This design was run with modified .lib files in place of the original ASAP7 PDK's. Gate delays, capacitances and power were changed (see the excerpt below), so these are not the results of the original ASAP7. The PDK's .lef, .gds and wire RC files are unchanged.

$ cat config.mk
export PLATFORM = asap7
export DESIGN_NAME = seq_shift_unit
export DESIGN_NICKNAME = d
export VERILOG_FILES = /design/src/rtl/shift_pkg.sv /design/src/rtl/shift_step_unit.sv /design/src/rtl/seq_shift_unit.sv
export SDC_FILE = /design/constraint.sdc
export NUM_CORES = 1
export LEC_CHECK = 0
export ABC_CLOCK_PERIOD_IN_PS = 400
export BUFFER_PORTS_ARGS = -buffer_cell BUFx4_ASAP7_75t_R
export CAP_MARGIN = 20
export CORE_UTILIZATION = 50
export CORNER = WC
export CTS_BUF_LIST = BUFx16f_ASAP7_75t_R
export CTS_CLUSTER_SIZE = 20
export DETAILED_ROUTE_END_ITERATION = 7
export PLACE_DENSITY = 0.74
export SLEW_MARGIN = 20
export SYNTH_ARGS = -nofsm -noshare
export SYNTH_HDL_FRONTEND = slang
export SYNTH_HIERARCHICAL = 1
export SYNTH_MINIMUM_KEEP_SIZE = 0
export SYNTH_SLANG_ARGS = --single-unit
export TNS_END_PERCENT = 10
export WC_NLDM_LIB_FILES = /design/modified/asap7sc7p5t_AO_RVT_SS_nldm_211120.lib /design/modified/asap7sc7p5t_INVBUF_RVT_SS_nldm_220122.lib /design/modified/asap7sc7p5t_OA_RVT_SS_nldm_211120.lib /design/modified/asap7sc7p5t_SIMPLE_RVT_SS_nldm_211120.lib /design/modified/asap7sc7p5t_SEQ_RVT_SS_nldm_220123.lib
$ cat constraint.sdc
# times in ps, capacitances in fF
create_clock -name clk -period 400 [get_ports clk]
set_clock_uncertainty 5 [all_clocks]
set_input_delay 20 -clock clk [delete_from_list [all_inputs] [get_ports clk]]
set_output_delay 20 -clock clk [all_outputs]
set_load 2 [all_outputs]
$ cat src/rtl/shift_pkg.sv
// Shared types for the multi-cycle shift engine: operation modes and FSM states.
package shift_pkg;

    typedef enum logic [2:0] {
        ROL = 3'd0,
        ROR = 3'd1,
        LSL = 3'd2,
        LSR = 3'd3,
        ASR = 3'd4
    } shift_mode_t;

    typedef enum logic [1:0] {
        IDLE  = 2'd0,
        SHIFT = 2'd1,
        DONE  = 2'd2
    } shift_state_t;

    // Highest legal mode encoding; anything above passes the operand through.
    localparam shift_mode_t MODE_LAST = ASR;

endpackage

$ cat src/rtl/shift_step_unit.sv
// Combinational single-position shift/rotate step with the bit that leaves the word.
module shift_step_unit
    import shift_pkg::*;
#(
    parameter int WIDTH = 8
) (
    input  logic [WIDTH-1:0] word_i,
    input  shift_mode_t      mode_i,
    output logic [WIDTH-1:0] word_o,
    output logic             bit_o
);

    always_comb begin
        word_o = word_i;
        bit_o  = 1'b0;
        case (mode_i)
            ROL: begin
                word_o = {word_i[WIDTH-2:0], word_i[WIDTH-1]};
                bit_o  = word_i[WIDTH-1];
            end
            ROR: begin
                word_o = {word_i[0], word_i[WIDTH-1:1]};
                bit_o  = word_i[0];
            end
            LSL: begin
                word_o = {word_i[WIDTH-2:0], 1'b0};
                bit_o  = word_i[WIDTH-1];
            end
            LSR: begin
                word_o = {1'b0, word_i[WIDTH-1:1]};
                bit_o  = word_i[0];
            end
            // MSB never changes under ASR, so the current MSB is the original one.
            ASR: begin
                word_o = {word_i[WIDTH-1], word_i[WIDTH-1:1]};
                bit_o  = word_i[0];
            end
            default: begin
                word_o = word_i;
                bit_o  = 1'b0;
            end
        endcase
    end

endmodule

$ cat src/rtl/seq_shift_unit.sv
// Handshaked multi-cycle shift/rotate engine: one bit position per clock,
// result returned with carry (last bit out) and zero flags.
module seq_shift_unit #(
    parameter int WIDTH = 8,
    parameter int AMT_W = $clog2(WIDTH)
) (
    input  logic             clk,
    input  logic             rst_n,
    input  logic             in_valid,
    output logic             in_ready,
    input  logic [WIDTH-1:0] in_data,
    input  logic [AMT_W-1:0] in_amt,
    input  logic [2:0]       in_mode,
    output logic             out_valid,
    input  logic             out_ready,
    output logic [WIDTH-1:0] out_data,
    output logic             out_carry,
    output logic             out_zero
);

    import shift_pkg::*;

    shift_state_t     state_q, state_d;
    shift_mode_t      mode_q, mode_d;
    logic [WIDTH-1:0] data_q, data_d;
    logic [AMT_W-1:0] cnt_q, cnt_d;
    logic             carry_q, carry_d;

    logic [WIDTH-1:0] step_word;
    logic             step_bit;

    shift_step_unit #(
        .WIDTH (WIDTH)
    ) u_step (
        .word_i (data_q),
        .mode_i (mode_q),
        .word_o (step_word),
        .bit_o  (step_bit)
    );

    always_ff @(posedge clk) begin
        if (!rst_n) begin
            state_q <= IDLE;
            mode_q  <= ROL;
            data_q  <= '0;
            cnt_q   <= '0;
            carry_q <= 1'b0;
        end else begin
            state_q <= state_d;
            mode_q  <= mode_d;
            data_q  <= data_d;
            cnt_q   <= cnt_d;
            carry_q <= carry_d;
        end
    end

    always_comb begin
        state_d = state_q;
        mode_d  = mode_q;
        data_d  = data_q;
        cnt_d   = cnt_q;
        carry_d = carry_q;
        case (state_q)
            IDLE: begin
                if (in_valid) begin
                    data_d  = in_data;
                    mode_d  = shift_mode_t'(in_mode);
                    carry_d = 1'b0;
                    if (in_amt == '0 || in_mode > 3'(MODE_LAST)) begin
                        cnt_d   = '0;
                        state_d = DONE;
                    end else begin
                        cnt_d   = in_amt;
                        state_d = SHIFT;
                    end
                end
            end
            SHIFT: begin
                data_d  = step_word;
                carry_d = step_bit;
                cnt_d   = cnt_q - AMT_W'(1);
                if (cnt_q == AMT_W'(1)) begin
                    state_d = DONE;
                end
            end
            DONE: begin
                if (out_ready) begin
                    state_d = IDLE;
                end
            end
            default: begin
                state_d = IDLE;
            end
        endcase
    end

    // Zero flag is qualified by DONE so it reads 0 out of reset while data_q is 0.
    assign in_ready  = rst_n && (state_q == IDLE);
    assign out_valid = (state_q == DONE);
    assign out_data  = data_q;
    assign out_carry = carry_q;
    assign out_zero  = (state_q == DONE) && (data_q == '0);

endmodule

$ cat asap7_excerpts/config.mk
# Excerpt of asap7/config.mk
# The design's config.mk overrides what is set with ?=.
export DONT_USE_CELLS          = *x1p*_ASAP7* *xp*_ASAP7*
export DONT_USE_CELLS          += SDF* ICG*
export IO_PLACER_H             ?= M4
export IO_PLACER_V             ?= M5
export MIN_ROUTING_LAYER       ?= M2
export MIN_CLK_ROUTING_LAYER   ?= M4
export MAX_ROUTING_LAYER       ?= M7
$ cat asap7_excerpts/tech.lef
# Excerpt of asap7/lef/asap7_tech_1x_201209.lef
LAYER M2
  TYPE ROUTING ;
  DIRECTION HORIZONTAL ;
  WIDTH 0.018 ;
  PITCH 0.045 0.036 ;
END M2
LAYER M3
  TYPE ROUTING ;
  DIRECTION VERTICAL ;
  PITCH 0.036 ;
  WIDTH 0.018 ;
END M3
LAYER M4
  TYPE ROUTING ;
  DIRECTION HORIZONTAL ;
  PITCH 0.048 ;
  WIDTH 0.024 ;
END M4
LAYER M5
  TYPE ROUTING ;
  DIRECTION VERTICAL ;
  PITCH 0.048 ;
  WIDTH 0.024 ;
END M5
LAYER M6
  TYPE ROUTING ;
  DIRECTION HORIZONTAL ;
  PITCH 0.064 ;
  WIDTH 0.032 ;
END M6
LAYER M7
  TYPE ROUTING ;
  DIRECTION VERTICAL ;
  PITCH 0.064 ;
  WIDTH 0.032 ;
  TYPE ROUTING ;
  DIRECTION VERTICAL ;
END M7
# Excerpt of asap7/lef/asap7sc7p5t_28_R_1x_220121a.lef
SITE asap7sc7p5t
  CLASS CORE ;
  SIZE 0.054 BY 0.270 ;
END asap7sc7p5t
$ cat asap7_excerpts/setRC.tcl
# Excerpt of asap7/setRC.tcl
# kohm/um and fF/um, for estimates until the routed wires are extracted.
set_layer_rc -layer M2 -resistance 4.62311E-02 -capacitance 1.84542E-01
set_layer_rc -layer M3 -resistance 3.63251E-02 -capacitance 1.53955E-01
set_layer_rc -layer M4 -resistance 2.03083E-02 -capacitance 1.89434E-01
set_layer_rc -layer M5 -resistance 1.93005E-02 -capacitance 1.71593E-01
set_layer_rc -layer M6 -resistance 1.18619E-02 -capacitance 1.76146E-01
set_layer_rc -layer M7 -resistance 1.25311E-02 -capacitance 1.47030E-01
set_wire_rc -signal -resistance 3.23151E-02 -capacitance 1.73323E-01
set_wire_rc -clock -resistance 5.13971E-02 -capacitance 1.44549E-01
$ cat asap7_excerpts/modified/cells.lib
/* Modified .lib (not the original ASAP7 values) */
/* An excerpt, not the whole library; the values are the modified ones that the flow read. It holds,
   for a selection of cell families, the type with the most total area after synthesis of the first
   run. It also covers part of the worst setup path after layout of the first run. Delay tables are
   given for some arcs of that path, cut to the rows and columns near its slews and loads. Where
   several tables fit an arc's edges, the slowest sets its delay; tables that set no delay on this
   path are left out. The other tables are samples, cut to their first index points. All files have
   the units and conditions of the first. Other cells, attributes and tables are omitted. */
/* /design/modified/asap7sc7p5t_AO_RVT_SS_nldm_211120.lib (modified) */
library (asap7sc7p5t_AO_RVT_SS_nldm_211120) {
  delay_model : table_lookup;
  capacitive_load_unit (1,ff);
  leakage_power_unit : "1pW";
  time_unit : "1ps";
  voltage_unit : "1V";
  input_threshold_pct_fall : 50;
  input_threshold_pct_rise : 50;
  nom_voltage : 0.63;
  output_threshold_pct_fall : 50;
  output_threshold_pct_rise : 50;
  slew_lower_threshold_pct_fall : 10;
  slew_lower_threshold_pct_rise : 10;
  slew_upper_threshold_pct_fall : 90;
  slew_upper_threshold_pct_rise : 90;
  lu_table_template (delay_template_7x7_x1) {
    variable_1 : input_net_transition;
    variable_2 : total_output_net_capacitance;
  }
  cell (AO21x1_ASAP7_75t_R) {
    area : 0.08748;
    leakage_power () {
      value : 3414.52;
    }
    pin (Y) {
      direction : output;
      function : "(A1 * A2) + (B)";
      timing () {
        related_pin : "B";
        timing_sense : positive_unate;
        timing_type : combinational;
        when : "(!A1 * A2)";
        cell_fall (delay_template_7x7_x1) {
          index_1 ("10, 20, 40");
          index_2 ("0.72, 1.44");
          values ( \
            "41.9979, 47.9597", \
            "45.0219, 50.9986", \
            "51.0935, 57.0733" \
          );
        }
      }
    }
    pin (A1) {
      direction : input;
      capacitance : 0.576247;
      rise_capacitance : 0.576247;
      fall_capacitance : 0.567907;
    }
    pin (A2) {
      direction : input;
      capacitance : 0.591642;
      rise_capacitance : 0.591376;
      fall_capacitance : 0.591642;
    }
    pin (B) {
      direction : input;
      capacitance : 0.592638;
      rise_capacitance : 0.588382;
      fall_capacitance : 0.592638;
    }
  }
  cell (AO222x2_ASAP7_75t_R) {
    area : 0.17496;
    pin (Y) {
      direction : output;
      function : "(A1 * A2) + (B1 * B2) + (C1 * C2)";
      timing () {
        related_pin : "B1";
        timing_sense : positive_unate;
        timing_type : combinational;
        when : "(A1 * !A2 * B2 * C1 * !C2)";
        cell_fall (delay_template_7x7_x1) {
          index_1 ("20, 40");
          index_2 ("1.44, 2.88, 5.76");
          values ( \
            "85.8, 94.6442, 108.369", \
            "91.2064, 100.059, 113.897" \
          );
        }
      }
    }
    pin (A1) {
      direction : input;
      capacitance : 0.566578;
      rise_capacitance : 0.562182;
      fall_capacitance : 0.566578;
    }
    pin (A2) {
      direction : input;
      capacitance : 0.533167;
      rise_capacitance : 0.533167;
      fall_capacitance : 0.532;
    }
    pin (B1) {
      direction : input;
      capacitance : 0.563137;
      rise_capacitance : 0.558174;
      fall_capacitance : 0.563137;
    }
    pin (B2) {
      direction : input;
      capacitance : 0.515471;
      rise_capacitance : 0.515471;
      fall_capacitance : 0.513481;
    }
    pin (C1) {
      direction : input;
      capacitance : 0.613141;
      rise_capacitance : 0.613141;
      fall_capacitance : 0.612032;
    }
    pin (C2) {
      direction : input;
      capacitance : 0.564567;
      rise_capacitance : 0.564567;
      fall_capacitance : 0.558447;
    }
  }
}
/* /design/modified/asap7sc7p5t_INVBUF_RVT_SS_nldm_220122.lib (modified) */
library (asap7sc7p5t_INVBUF_RVT_SS_nldm_211120) {
  lu_table_template (delay_template_7x7_x1) {
    variable_1 : input_net_transition;
    variable_2 : total_output_net_capacitance;
  }
  cell (BUFx2_ASAP7_75t_R) {
    area : 0.0729;
    leakage_power () {
      value : 2640.26;
    }
    pin (Y) {
      direction : output;
      function : "A";
    }
    pin (A) {
      direction : input;
      capacitance : 0.471045;
      rise_capacitance : 0.471045;
      fall_capacitance : 0.470929;
    }
  }
  cell (BUFx6f_ASAP7_75t_R) {
    area : 0.1458;
    pin (Y) {
      direction : output;
      function : "A";
      timing () {
        related_pin : "A";
        timing_sense : positive_unate;
        timing_type : combinational;
        cell_fall (delay_template_7x7_x1) {
          index_1 ("20, 40");
          index_2 ("5.76, 11.52");
          values ( \
            "24.7882, 29.1353", \
            "30.1041, 34.4284" \
          );
        }
      }
    }
    pin (A) {
      direction : input;
      capacitance : 1.04089;
      rise_capacitance : 1.04089;
      fall_capacitance : 1.03976;
    }
  }
  cell (INVx1_ASAP7_75t_R) {
    area : 0.04374;
    leakage_power () {
      value : 1569.89;
    }
    pin (Y) {
      direction : output;
      function : "!A";
    }
    pin (A) {
      direction : input;
      capacitance : 0.630855;
      rise_capacitance : 0.630855;
      fall_capacitance : 0.630142;
    }
  }
  cell (INVx2_ASAP7_75t_R) {
    area : 0.05832;
    pin (Y) {
      direction : output;
      function : "!A";
      timing () {
        related_pin : "A";
        timing_sense : negative_unate;
        timing_type : combinational;
        cell_fall (delay_template_7x7_x1) {
          index_1 ("20, 40, 80");
          index_2 ("1.44, 2.88");
          values ( \
            "14.1893, 18.8114", \
            "19.1378, 25.5725", \
            "25.8346, 34.9786" \
          );
        }
      }
    }
    pin (A) {
      direction : input;
      capacitance : 1.2092;
      rise_capacitance : 1.2092;
      fall_capacitance : 1.20734;
    }
  }
}
/* /design/modified/asap7sc7p5t_OA_RVT_SS_nldm_211120.lib (modified) */
library (asap7sc7p5t_OA_RVT_SS_nldm_211120) {
  lu_table_template (delay_template_7x7_x1) {
    variable_1 : input_net_transition;
    variable_2 : total_output_net_capacitance;
  }
  power_lut_template (power_template_7x7_x1) {
    variable_1 : input_transition_time;
    variable_2 : total_output_net_capacitance;
  }
  cell (OA211x2_ASAP7_75t_R) {
    area : 0.11664;
    leakage_power () {
      value : 4511.89;
    }
    pin (Y) {
      direction : output;
      function : "(A1 * B * C) + (A2 * B * C)";
      timing () {
        related_pin : "A2";
        timing_sense : positive_unate;
        timing_type : combinational;
        cell_fall (delay_template_7x7_x1) {
          index_1 ("10, 20");
          index_2 ("1.44, 2.88, 5.76");
          values ( \
            "57.5075, 64.5405, 75.666", \
            "60.3207, 67.3371, 78.513" \
          );
        }
      }
      internal_power () {
        related_pin : "C";
        when : "(!A1 * A2 * B)";
        rise_power (power_template_7x7_x1) {
          index_1 ("5, 10");
          index_2 ("1.44, 2.88");
          values ( \
            "0.165835, 0.17018", \
            "0.165055, 0.169413" \
          );
        }
      }
    }
    pin (A1) {
      direction : input;
      capacitance : 0.583748;
      rise_capacitance : 0.58057;
      fall_capacitance : 0.583748;
    }
    pin (A2) {
      direction : input;
      capacitance : 0.62101;
      rise_capacitance : 0.62101;
      fall_capacitance : 0.620429;
    }
    pin (B) {
      direction : input;
      capacitance : 0.470775;
      rise_capacitance : 0.470775;
      fall_capacitance : 0.464316;
    }
    pin (C) {
      direction : input;
      capacitance : 0.483951;
      rise_capacitance : 0.483951;
      fall_capacitance : 0.475067;
    }
  }
}
/* /design/modified/asap7sc7p5t_SIMPLE_RVT_SS_nldm_211120.lib (modified) */
library (asap7sc7p5t_SIMPLE_RVT_SS_nldm_211120) {
  lu_table_template (delay_template_7x7_x1) {
    variable_1 : input_net_transition;
    variable_2 : total_output_net_capacitance;
  }
  power_lut_template (power_template_7x7_x1) {
    variable_1 : input_transition_time;
    variable_2 : total_output_net_capacitance;
  }
  cell (AND3x1_ASAP7_75t_R) {
    area : 0.08748;
    leakage_power () {
      value : 3271.93;
    }
    pin (Y) {
      direction : output;
      function : "(A * B * C)";
      timing () {
        related_pin : "C";
        timing_sense : positive_unate;
        timing_type : combinational;
        cell_fall (delay_template_7x7_x1) {
          index_1 ("10, 20, 40");
          index_2 ("0.72, 1.44");
          values ( \
            "21.524, 25.1865", \
            "24.802, 28.4592", \
            "30.6778, 34.3627" \
          );
        }
      }
      internal_power () {
        related_pin : "C";
        rise_power (power_template_7x7_x1) {
          index_1 ("5, 10, 20");
          index_2 ("0.72, 1.44");
          values ( \
            "0.0759247, 0.0787462", \
            "0.0741128, 0.0768715", \
            "0.0715888, 0.0741729" \
          );
        }
      }
    }
    pin (A) {
      direction : input;
      capacitance : 0.493801;
      rise_capacitance : 0.492341;
      fall_capacitance : 0.493801;
    }
    pin (B) {
      direction : input;
      capacitance : 0.46002;
      rise_capacitance : 0.46002;
      fall_capacitance : 0.451786;
    }
    pin (C) {
      direction : input;
      capacitance : 0.459309;
      rise_capacitance : 0.459309;
      fall_capacitance : 0.449483;
    }
  }
  cell (NAND2x1_ASAP7_75t_R) {
    area : 0.08748;
    leakage_power () {
      value : 1550.25;
    }
    pin (Y) {
      direction : output;
      function : "(!A) + (!B)";
      timing () {
        related_pin : "A";
        timing_sense : negative_unate;
        timing_type : combinational;
        cell_rise (delay_template_7x7_x1) {
          index_1 ("5, 10, 20");
          index_2 ("0.72, 1.44");
          values ( \
            "15.0962, 19.883", \
            "16.7544, 21.5823", \
            "20.3222, 25.1208" \
          );
        }
      }
    }
    pin (A) {
      direction : input;
      capacitance : 0.786164;
      rise_capacitance : 0.786164;
      fall_capacitance : 0.758557;
    }
    pin (B) {
      direction : input;
      capacitance : 0.785777;
      rise_capacitance : 0.785699;
      fall_capacitance : 0.785777;
    }
  }
  cell (NOR2x1_ASAP7_75t_R) {
    area : 0.08748;
    leakage_power () {
      value : 1825.92;
    }
    pin (Y) {
      direction : output;
      function : "(!A * !B)";
      timing () {
        related_pin : "A";
        timing_sense : negative_unate;
        timing_type : combinational;
        cell_rise (delay_template_7x7_x1) {
          index_1 ("5, 10");
          index_2 ("0.72, 1.44");
          values ( \
            "10.1796, 13.5742", \
            "11.3711, 14.7908" \
          );
        }
      }
    }
    pin (A) {
      direction : input;
      capacitance : 1.07183;
      rise_capacitance : 1.04092;
      fall_capacitance : 1.07183;
    }
    pin (B) {
      direction : input;
      capacitance : 1.08945;
      rise_capacitance : 1.08945;
      fall_capacitance : 1.08748;
    }
  }
  cell (OR3x1_ASAP7_75t_R) {
    area : 0.08748;
    leakage_power () {
      value : 2727.95;
    }
    pin (Y) {
      direction : output;
      function : "(A) + (B) + (C)";
      timing () {
        related_pin : "A";
        timing_sense : positive_unate;
        timing_type : combinational;
        cell_rise (delay_template_7x7_x1) {
          index_1 ("5, 10");
          index_2 ("0.72, 1.44");
          values ( \
            "14.0531, 17.6132", \
            "15.3271, 18.9047" \
          );
        }
      }
    }
    pin (A) {
      direction : input;
      capacitance : 0.499753;
      rise_capacitance : 0.499753;
      fall_capacitance : 0.499079;
    }
    pin (B) {
      direction : input;
      capacitance : 0.464922;
      rise_capacitance : 0.458921;
      fall_capacitance : 0.464922;
    }
    pin (C) {
      direction : input;
      capacitance : 0.465396;
      rise_capacitance : 0.457266;
      fall_capacitance : 0.465396;
    }
  }
}
/* /design/modified/asap7sc7p5t_SEQ_RVT_SS_nldm_220123.lib (modified) */
library (asap7sc7p5t_SEQ_RVT_SS_nldm_220123) {
  lu_table_template (delay_template_7x7) {
    variable_1 : input_net_transition;
    variable_2 : total_output_net_capacitance;
  }
  power_lut_template (passive_power_template_7x1) {
    variable_1 : input_transition_time;
  }
  cell (DFFHQNx1_ASAP7_75t_R) {
    area : 0.2916;
    leakage_power () {
      value : 5918.69;
    }
    pin (QN) {
      direction : output;
      function : "IQN";
      timing () {
        related_pin : "CLK";
        timing_sense : non_unate;
        timing_type : rising_edge;
        cell_rise (delay_template_7x7) {
          index_1 ("5, 10, 20, 40");
          index_2 ("0.72, 1.44, 2.88");
          values ( \
            "53.7369, 59.6971, 69.4565", \
            "55.1464, 61.1025, 70.8665", \
            "58.0169, 63.9692, 73.7296", \
            "63.32, 69.2718, 79.0319" \
          );
        }
      }
    }
    pin (CLK) {
      direction : input;
      capacitance : 0.56723;
      rise_capacitance : 0.56714;
      fall_capacitance : 0.56723;
      internal_power () {
        when : "(!D * !QN)";
        fall_power (passive_power_template_7x1) {
          index_1 ("5, 10");
          values ( \
            "0.324937, 0.323423" \
          );
        }
      }
    }
    pin (D) {
      direction : input;
      capacitance : 0.666402;
      rise_capacitance : 0.666402;
      fall_capacitance : 0.658694;
    }
    ff (IQN,IQNN) {
      clocked_on : "CLK";
      next_state : "!D";
    }
  }
}
(results with the modified .lib)
### Word-level counts from Yosys, hierarchy flattened

Index checks and enable logic that the tools add are counted.

| storage, ports and cells | value |
|---|---|
| bits in registers | 17 |
| bits of input ports | 18 |
| output and inout port bits | 12 |
| logic and storage cells | 50 |

| operators by class | value |
|---|---|
| add/subtract/negate cells | 1 |
| $lt $le $gt $ge | 1 |
| equality and inequality tests | 13 |
| multiplexer cells | 14 |
| reduce and logical (&&, ||, !) cells | 15 |

Operators with widths:

| kind | count |
|---|---|
| case mux 8 bit (5 select lines) | 1 |
| case mux 8 bit (2 select lines) | 1 |
| logical NOT 8 bit | 1 |
| 2-to-1 mux 2 bit | 4 |
| 2-to-1 mux 8 bit | 1 |
| equality test 3 x 1 -> 1 bit, second input constant | 2 |
| equality test 3 x 2 -> 1 bit, second input constant | 2 |
| logical NOT 3 bit | 2 |
| 2-to-1 mux 3 bit | 2 |
| != test 2 bit, second input constant | 3 |
| != test 6 x 1 -> 1 bit, second input constant | 1 |
| case mux 2 bit (3 select lines) | 1 |
| case mux 3 bit (2 select lines) | 1 |
| AND reduction 3 bit | 2 |
| != test 5 x 1 -> 1 bit, second input constant | 1 |
| case mux 1 bit (2 select lines) | 2 |
| AND reduction 2 bit | 2 |
| AND reduction 4 bit | 1 |
| equality test 3 bit, second input constant | 1 |
| greater-than comparator 3 bit, second input constant | 1 |
| OR reduction 3 bit | 1 |
| subtractor 3 x 1 -> 3 bit, second input constant | 1 |
| equality test 2 x 1 -> 1 bit, second input constant | 1 |
| equality test 2 bit, second input constant | 1 |
| 7 further kinds | 8 |

### Depth between registers and ports, before layout

Gate-level depths: netlist of the first run.

| logic depth | value |
|---|---|
| depth in word-level cells | 5 |
| mapped depth | 10 |
| mapped depth without buffers | 8 |

### Modules after synthesis

The synthesis of the first run kept the hierarchy.

By module, submodules not included:

| module | times used | cells each | area each (um^2) | seq. area each (um^2) |
|---|---|---|---|---|
| seq_shift_unit | 1 | 111 | 13.282 | 4.957 |
| shift_step_unit | 1 | 58 | 5.803 | 0.000 |

### Worst setup path after synthesis of the first run

OpenSTA, ideal clock, no wires.

| timing path | value |
|---|---|
| kind | register -> register |
| start point | reg, netlist name out_data[1] |
| end point | reg data_q[1], in the netlist out_data[1] |
| setup time | 23.4 ps |
| arrival time | 392.7 ps |
| required time | 371.6 ps |
| setup slack | -21.1 ps |
| stages on the path, launching flop included | 9 |
| path buffers | 0 |
| period minus slack after synthesis | 421.1 ps |
| cell sequence | DFFHQNx1 > INVx1 > INVx1 > AO21x1 > AO32x1 > AOI21x1 > AND3x1 > AO21x1 > OA211x2 |

RTL lines:

| what | line | text |
|---|---|---|
| end signal, assigned | seq_shift_unit.sv:51 | `data_q <= data_d;` |
| end, declared | seq_shift_unit.sv:25 | `logic [WIDTH-1:0] data_q, data_d;` |

### Final worst setup path of the first run

| timing path | value |
|---|---|
| start point | reg mode_q[2] |
| end point | reg data_q[0], in the netlist out_data[0] |

| on the way | value |
|---|---|
| word-level cells in the longest chain between the ends | 3 |
| elaborated cells on any way between the ends | 9 |
| classes of those cells | 5 x eq/ne; 2 x mux; 2 x reduce/logical |

Ends and longest elaborated chain:

| what | line | text |
|---|---|---|
| start, declared | seq_shift_unit.sv:24 | `shift_mode_t mode_q, mode_d;` |
| start signal, assigned | seq_shift_unit.sv:50 | `mode_q <= mode_d;` |
| equality test 3 bit, or another cell as far along | shift_step_unit.sv:16 | `case (mode_i)` |
| case mux 8 bit (5 select lines) (*) | shift_step_unit.sv:16 |  |
| net step_word[0] | seq_shift_unit.sv:29 | `logic [WIDTH-1:0] step_word;` |
| case mux 8 bit (2 select lines) (*) | seq_shift_unit.sv:63 | `case (state_q)` |

Mark *: on every way through the listed nets, which the timed path passes. The rest lies on a longest branch.
A chain may end at the register's enable or synchronous reset.

### Use of the excerpt's cells after synthesis of the first run

Instances and area:

| cell type | count | total area (um^2) |
|---|---|---|
| DFFHQNx1 | 17 | 4.957 |
| OA211x2 | 13 | 1.516 |
| AND3x1 | 17 | 1.487 |
| AO21x1 | 17 | 1.487 |
| NAND2x1 | 14 | 1.225 |
| INVx1 | 22 | 0.962 |
| NOR2x1 | 11 | 0.962 |
| OR3x1 | 5 | 0.437 |
| BUFx2 | 5 | 0.364 |
| AO222x2 | 1 | 0.175 |
| BUFx6f | 1 | 0.146 |
| INVx2 | 1 | 0.058 |
| other types (20) | 45 | 5.307 |
| total | 169 | 19.085 |

### Worst setup path after layout of the first run, arc by arc

Loads are pin plus wire capacitance. Wire resistance can move a delay away from a plain table lookup.

| start of the path | value |
|---|---|
| kind | register -> register |
| launch clock arrival | 38.2 ps |

Arc by arc:

| cell type | timing arc | transitions | wire delay to the input (ps) | slew at the input (ps) | output load (fF) | arc delay (ps) |
|---|---|---|---|---|---|---|
| DFFHQNx1 | CLK -> QN | rise -> rise | 0.0 | 12.4 | 1.86 | 64.6 |
| INVx2 | A -> Y | rise -> fall | 0.1 | 35.2 | 2.67 | 23.0 |
| BUFx6f | A -> Y | fall -> fall | 0.1 | 24.4 | 7.79 | 27.2 |
| AND2x2 | A -> Y | fall -> fall | 0.3 | 16.5 | 0.81 | 28.4 |
| AO21x1 | B -> Y | fall -> fall | 0.1 | 11.0 | 0.84 | 43.3 |
| AO222x2 | B1 -> Y | fall -> fall | 0.1 | 21.0 | 0.66 | 81.3 |
| AND3x1 | C -> Y | fall -> fall | 0.1 | 26.9 | 0.70 | 26.7 |
| AO21x1 | B -> Y | fall -> fall | 0.1 | 11.9 | 0.66 | 42.0 |
| OA211x2 | A2 -> Y | fall -> fall | 0.0 | 18.6 | 0.84 | 57.0 |

| end of the path | value |
|---|---|
| arrival time | 432.6 ps |
| required time | 428.0 ps |
| setup slack | -4.6 ps |

(results with the modified .lib)
==> out/results.ini, run 1 <==
[cells_and_area]
layout.nets=237
final_design_area_no_fill_um2=26.4
area_growth_pct=38.2
fraction_of_layout_instances_using_a_drive_strength_above_1_pct=44.5
most-common-layout-cells=BUFx4_ASAP7_75t_R, BUFx3_ASAP7_75t_R
final_core_utilization_pct=72.8
antennaDiodeCount=0
most_common_library_cell_in_the_layout_ignoring_fill_and_taps=BUFx4_ASAP7_75t_R

[placed_design]
gpl.final_weighted_congestion=0.515
placement.io_buffers=29
postPlaceCellArea_um2=24.1
dpl.hpwl_um=333

[sta]
finalSetupViolations=3
worstMarginPinSlew_ps=124
slew_viol_final=0
timing.final.crit_share_pct=101
final_critical_path_time_including_i_o_delays_and_setup_ps=405
maxSlewHeadroom_pct=61.3
grt_setup_unrepaired=yes
whs_ps=36.7
final-hold-violation-count=0
timing.final.ws_setup_ps=-4.59
timing.fmax_mhz=2470

[worst_setup_path]
worst-endpoint-arrival_ps=433
timing.setup.critical_path_class=flop to flop
endpoint_kind=flop
critPathLaunch=mode_q[2]
cp_launch_type=flop
worst_path_required_time_ps=428
crit_fanout=5
r2r_start=mode_q[2]

[clock_tree]
post_cts_hold_buffer_count=0
cts.sinks=17
clk_path_buf_depth=2
worst_skew_pair.late_latency_ps=39
cts_made_buffers=3
cts.root.buffer_cell=BUFx16f_ASAP7_75t_R
h-tree-depth=1
tritoncts=done
clkSlewWorstSetupHoldPaths_ps=12

[global_routing]
grt_util_all_layers_pct=8.49
grt_use_m3_pct=17.6
groute.layer.m2.usage_pct=18.3
grt_pass1_wl_um=733
grt_busiest_layer=M2
grt_start_max_net_pins=19
groute.layer.m4.usage_pct=2.35
first_global_vias=1669
globalRouteOverflowTotal=0

[logic_synthesis]
yosys_register_bits=17
syn_nets=187
main_combinational_cell_family_by_area_after_synthesis=compound AO/OA/AOI/OAI gates
ys_warn_count=33
post_synthesis_simple_gate_area_fraction_pct=27.7
synth_area_per_cell_um2=0.113
synthesis.instances=169
synth_compound_gate_area_share_pct=34.1
yosys.area_share.adder_pct=0
synth-xor-area-share_pct=0
synth_area_um2=19.1
ys_seq_area_share_pct=26.0
ys_types=32

[floorplan]
die_outline_area_um2=66.9
rows=22
chipHeight_um=8.18
die_width_um=8.18
fp.coreArea_um2=36.2
floorplan.initialDensity_pct=52.7
ioPinCount=30

[flow_run]
cap_viol_max_count=0

[hold_path]
hold_path_class=primary input to flop
holdCritStartpoint=rst_n

[power]
p_leak_nw=617
max-vdd-ir-drop_mv=3.73
power.density_mw_per_mm2=7590

[run_status]
status=finished, violations left
violations_in_the_final_reports=negative setup slack

[routing]
wirelength_um=462
drc_errors=0
first_pass_iters=3
initialDrtViolationCount=24
wl_per_cell_um=1.76
dr_total_vias=1795
detail-route-antenna-nets=0
vias_per_cell=6.85

==> through the flow <==
stage | TNS (ps) | power [mW] | setup WS [ps] | cells
after floorplan | -3.69 | 0.116 | -1.75 | 169
after global placement | -3.60 | 0.137 | -1.90 | 251
after detailed placement | -22.1 | 0.138 | -10.8 | 251
after CTS | -1.91 | 0.194 | -1.91 | 259
after global routing | -49.6 | 0.206 | -11.3 | 262
final | -8.08 | 0.200 | -4.59 | 262
==> layout make-up <==
type	instances	area (um2)
tap	44	1.28
inverter	25	1.30
fill	213	9.87
multi-input combinational	116	12.0
timing repair buffer	56	5.85
clock buffer	3	0.962
sequential	17	4.96
clock inverter	1	0.0729
==> where the power goes <==
part | total (mW) | internal, mW | switching (mW)
logic | 0.102 | 0.0509 | 0.0503
registers | 0.0442 | 0.0364 | 0.00770
clock network | 0.0542 | 0.0344 | 0.0197
==> path summary, 6_finish.rpt <==
check,end,depth (start not counted),slack [ps]
max,out_data[0],8,-5
min,out_carry,2,37
max reg2reg,out_data[0],8,-5
min reg2reg,cnt_q[1],1,76
==> routing by layer <==
layer / wire length, um / vias to the layer above
M3: 237 / 118
M5: 19 / 0
M7: 0 / -
M2: 168 / 956
M4: 36 / 24
M6: 0 / 0
M1: - / 697
==> synthesized netlist by cell type, drive strengths merged <==
library cell | number | share of area [%]
AO32 | 6 | 3.7
AND3 | 17 | 7.8
AO222 | 1 | 0.92
AOI22 | 1 | 0.76
AO33 | 2 | 1.5
OR2 | 1 | 0.46
OR3 | 5 | 2.3
AND2 | 5 | 2.3
NOR2 | 12 | 5.8
AND5 | 2 | 1.2
OAI21 | 5 | 3.1
NAND2 | 14 | 6.4
OAI22 | 1 | 0.76
NAND3 | 1 | 0.84
OA21 | 4 | 2.1
AOI221 | 1 | 1.1
AO22 | 2 | 1.4
DFFHQN | 17 | 26
AOI21 | 5 | 3.1
AND4 | 1 | 0.53
INV | 25 | 6.3
OA211 | 13 | 7.9
BUF | 11 | 6.0
AO21 | 17 | 7.8
==> cell families (layout without fill, tap and decap cells) <==
| logic type | Yosys count | in the layout |
|---|---|---|
| flip-flops | 17 | 17 |
| buffers and inverters | 36 | 85 |
| AO/OA/AOI/OAI | 58 | 58 |
| AND/OR/NAND/NOR | 58 | 58 |
==> worst max-delay path: stages (launching register included) <==
cell and delay, ps:
DFFHQNx1_ASAP7_75t_R 65, INVx2_ASAP7_75t_R 23, BUFx6f_ASAP7_75t_R 27, AND2x2_ASAP7_75t_R 28
AO21x1_ASAP7_75t_R 43, AO222x2_ASAP7_75t_R 81, AND3x1_ASAP7_75t_R 27, AO21x1_ASAP7_75t_R 42
OA211x2_ASAP7_75t_R 57
==> flip-flops by register name (all words and copies together) (netlist names) <==
name and count:
cnt_q 3, mode_q 3, out_carry 1, out_data 8, state_q 2
==> timing repair <==
item,CTS,global route
setup buffers,3,3
resized for setup,2,12
endpoints found under the setup margin,4,7
pin swaps,1,8
cloned,1,0
No activity file was read; power rests on OpenSTA's default activity.
==> run 2, diff against run 1 <==
==> constraint.sdc (replaced) <==
# times in ps, capacitances in fF
create_clock -name clk -period 400 [get_ports clk]
set_clock_uncertainty 5 [all_clocks]
set_input_delay 20 -clock clk [delete_from_list [all_inputs] [get_ports clk]]
set_output_delay 20 -clock clk [all_outputs]
set_load 5 [all_outputs]
(results with the modified .lib)
==> run 2 against run 1 <==
The run still ends with negative setup slack unresolved. Clock power fell by 5.2%. Critical path depth rose by 1. Worst hold slack improved by 0.23 ps. Final cell count fell by 2.7%. Count of clock-buffer cells in the layout did not move. Via count fell by 3.3%. Global-route usage fell by 0.29 points. Critical path type unchanged. Critical endpoint is now out_data[1].
==> out/results.ini, run 2 (synthesis gave the netlist of run 1 again) <==
[run_status]
status=finished, violations left
violations_in_the_final_reports=negative setup slack

[sta]
timing.fmax_mhz=2470  ; about the same
timing.final.crit_share_pct=101  ; about the same
tns_ps=-10.2  ; -2.13 ps
finalSetupViolations=4  ; +1
grt_setup_unrepaired=yes
worstMarginPinSlew_ps=126  ; +2.07 ps
maxSlewHeadroom_pct=60.6  ; -0.65 points
final_critical_path_time_including_i_o_delays_and_setup_ps=404  ; -0.140 ps
slew_viol_final=0  ; unchanged
final-hold-violation-count=0  ; unchanged
timing.final.ws_setup_ps=-4.45  ; +0.140 ps

[placed_design]
gpl.final_weighted_congestion=0.501  ; -2.8%
dp_worst_setup_slack_ps=-8.11  ; +2.72 ps
placement.io_buffers=29  ; unchanged
dpl.hpwl_um=340  ; +2.1%

[routing]
wirelength_um=431  ; -6.7%
routed-wl-m3_um=218  ; -8.0%
wl_m2_um=157  ; -6.5%
m4_wirelength_um=37  ; +2.8%
detail-route-antenna-nets=0  ; unchanged
first_pass_iters=2  ; -1
wl_per_cell_um=1.69  ; -4.1%
vias_per_cell=6.80  ; -0.69%
dr_total_vias=1735  ; -3.3%
drc_errors=0  ; unchanged
initialDrtViolationCount=33  ; +38%

[clock_tree]
cts.root.buffer_cell=BUFx16f_ASAP7_75t_R
cts_made_buffers=3  ; unchanged
clkSlewWorstSetupHoldPaths_ps=12  ; about the same
cts.sinks=17  ; unchanged
clk_path_buf_depth=2  ; unchanged
tritoncts=done
post_cts_hold_buffer_count=0  ; unchanged
h-tree-depth=1  ; unchanged
worst_skew_pair.late_latency_ps=38  ; about the same

[power]
power.density_mw_per_mm2=7750  ; +2.1%
max-vdd-ir-drop_mv=3.30  ; -12%
p_leak_nw=573  ; -7.2%

[floorplan]
die_outline_area_um2=66.9  ; unchanged
rows=22  ; unchanged
die_width_um=8.18  ; unchanged
chipHeight_um=8.18  ; unchanged
fp.coreArea_um2=36.2  ; unchanged
ioPinCount=30  ; unchanged
floorplan.initialDensity_pct=52.7  ; unchanged

[global_routing]
grt_start_max_net_pins=19  ; unchanged
grt_pass1_wl_um=711  ; -3.0%
grt_util_all_layers_pct=8.20  ; -0.29 points
first_global_vias=1650  ; -1.1%
globalRouteOverflowTotal=0  ; unchanged

[cells_and_area]
largest_register_ffs=8  ; unchanged
antennaDiodeCount=0  ; unchanged
most_common_library_cell_in_the_layout_ignoring_fill_and_taps=BUFx4_ASAP7_75t_R
fraction_of_layout_instances_using_a_drive_strength_above_1_pct=41.7  ; -2.8 points
layout.nets=230  ; -3.0%
area_growth_pct=32.2

[worst_setup_path]
worst_path_required_time_ps=416  ; -12 ps
endpoint_kind=flop
timing.setup.critical_path_class=flop to flop
crit_fanout=8  ; +3
slowest_stage=AO32x1_ASAP7_75t_R
cp_launch_type=flop
crit_top_cell=AO21x1_ASAP7_75t_R
max_stage_delay_ps=68  ; -14 ps
path_cells=INVx1 > BUFx6f > NOR2x2 > AO21x1 > AO32x1 > AOI21x1 > AND3x1 > AO21x1 > OA211x2
worst-endpoint-arrival_ps=421  ; -12 ps

[flow_run]
cap_viol_max_count=0  ; unchanged

[hold_path]
hold_path_class=primary input to flop

## run 2: final cells by class
cell class                      count  area, um2
Clock buffer                        3      0.962
Clock inverter                      1     0.0437
Fill cell                         196       11.0
Inverter                           25       1.31
Multi-Input combinational cell    116       11.8
Sequential cell                    17       4.96
Tap cell                           44       1.28
Timing Repair Buffer               49       4.88
## run 2: where the power goes
group | internal [mW] | total, mW | switching [mW]
clock | 0.0340 | 0.0514 | 0.0173
sequential | 0.0365 | 0.0444 | 0.00787
combinational | 0.0469 | 0.0997 | 0.0523
## run 2: final timing paths
kind	startpoint	endpoint	slack [ps]	depth (start not counted)
setup / recovery	mode_q[2]	out_data[1]	-4	9
hold / removal	rst_n	out_carry	37	2
setup reg to reg	mode_q[2]	out_data[1]	-4	9
hold reg to reg	cnt_q[1]	cnt_q[1]	77	1
## run 2: worst max-delay path: cells and delay by family (launching register included)
| family | cells | cell delay, ps |
|---|---|---|
| AOI/OAI and AO/OA | 5 | 219 |
| DFF | 1 | 61 |
| and+or+nand+nor | 2 | 50 |
| buffers and inverters | 2 | 50 |
## run 2: metrics by stage
| step | hold WS (ps) | cell area [um2] | instances | power, mW | utilization [%] |
|---|---|---|---|---|---|
| 2_1_floorplan | 49.5 | 19.2 | 169 | 0.122 | - |
| 3_3_place_gp | 74.3 | 24.0 | 249 | 0.142 | 66.3 |
| 3_5_place_dp | 76.2 | 24.0 | 249 | 0.143 | 66.3 |
| 4_1_cts | 35.6 | 25.2 | 255 | 0.196 | 69.6 |
| 5_1_grt | 38.2 | 25.2 | 255 | 0.202 | 69.6 |
| 6_report | 36.9 | 25.2 | 255 | 0.195 | 69.6 |
## run 2: metal layers
layer | global-route usage [%] | part of all wire (%)
M7 | 0 | 0
M4 | 2.97 | 8.6
M3 | 16.6 | 51
M6 | 0 | 0
M2 | 17.8 | 36
M5 | 2.60 | 4.2
## run 2: repair_timing
action                     CTS  global route
resized for setup            1             0
pin swaps                    1             0
setup endpoints to repair    5             7
setup buffers                2             0
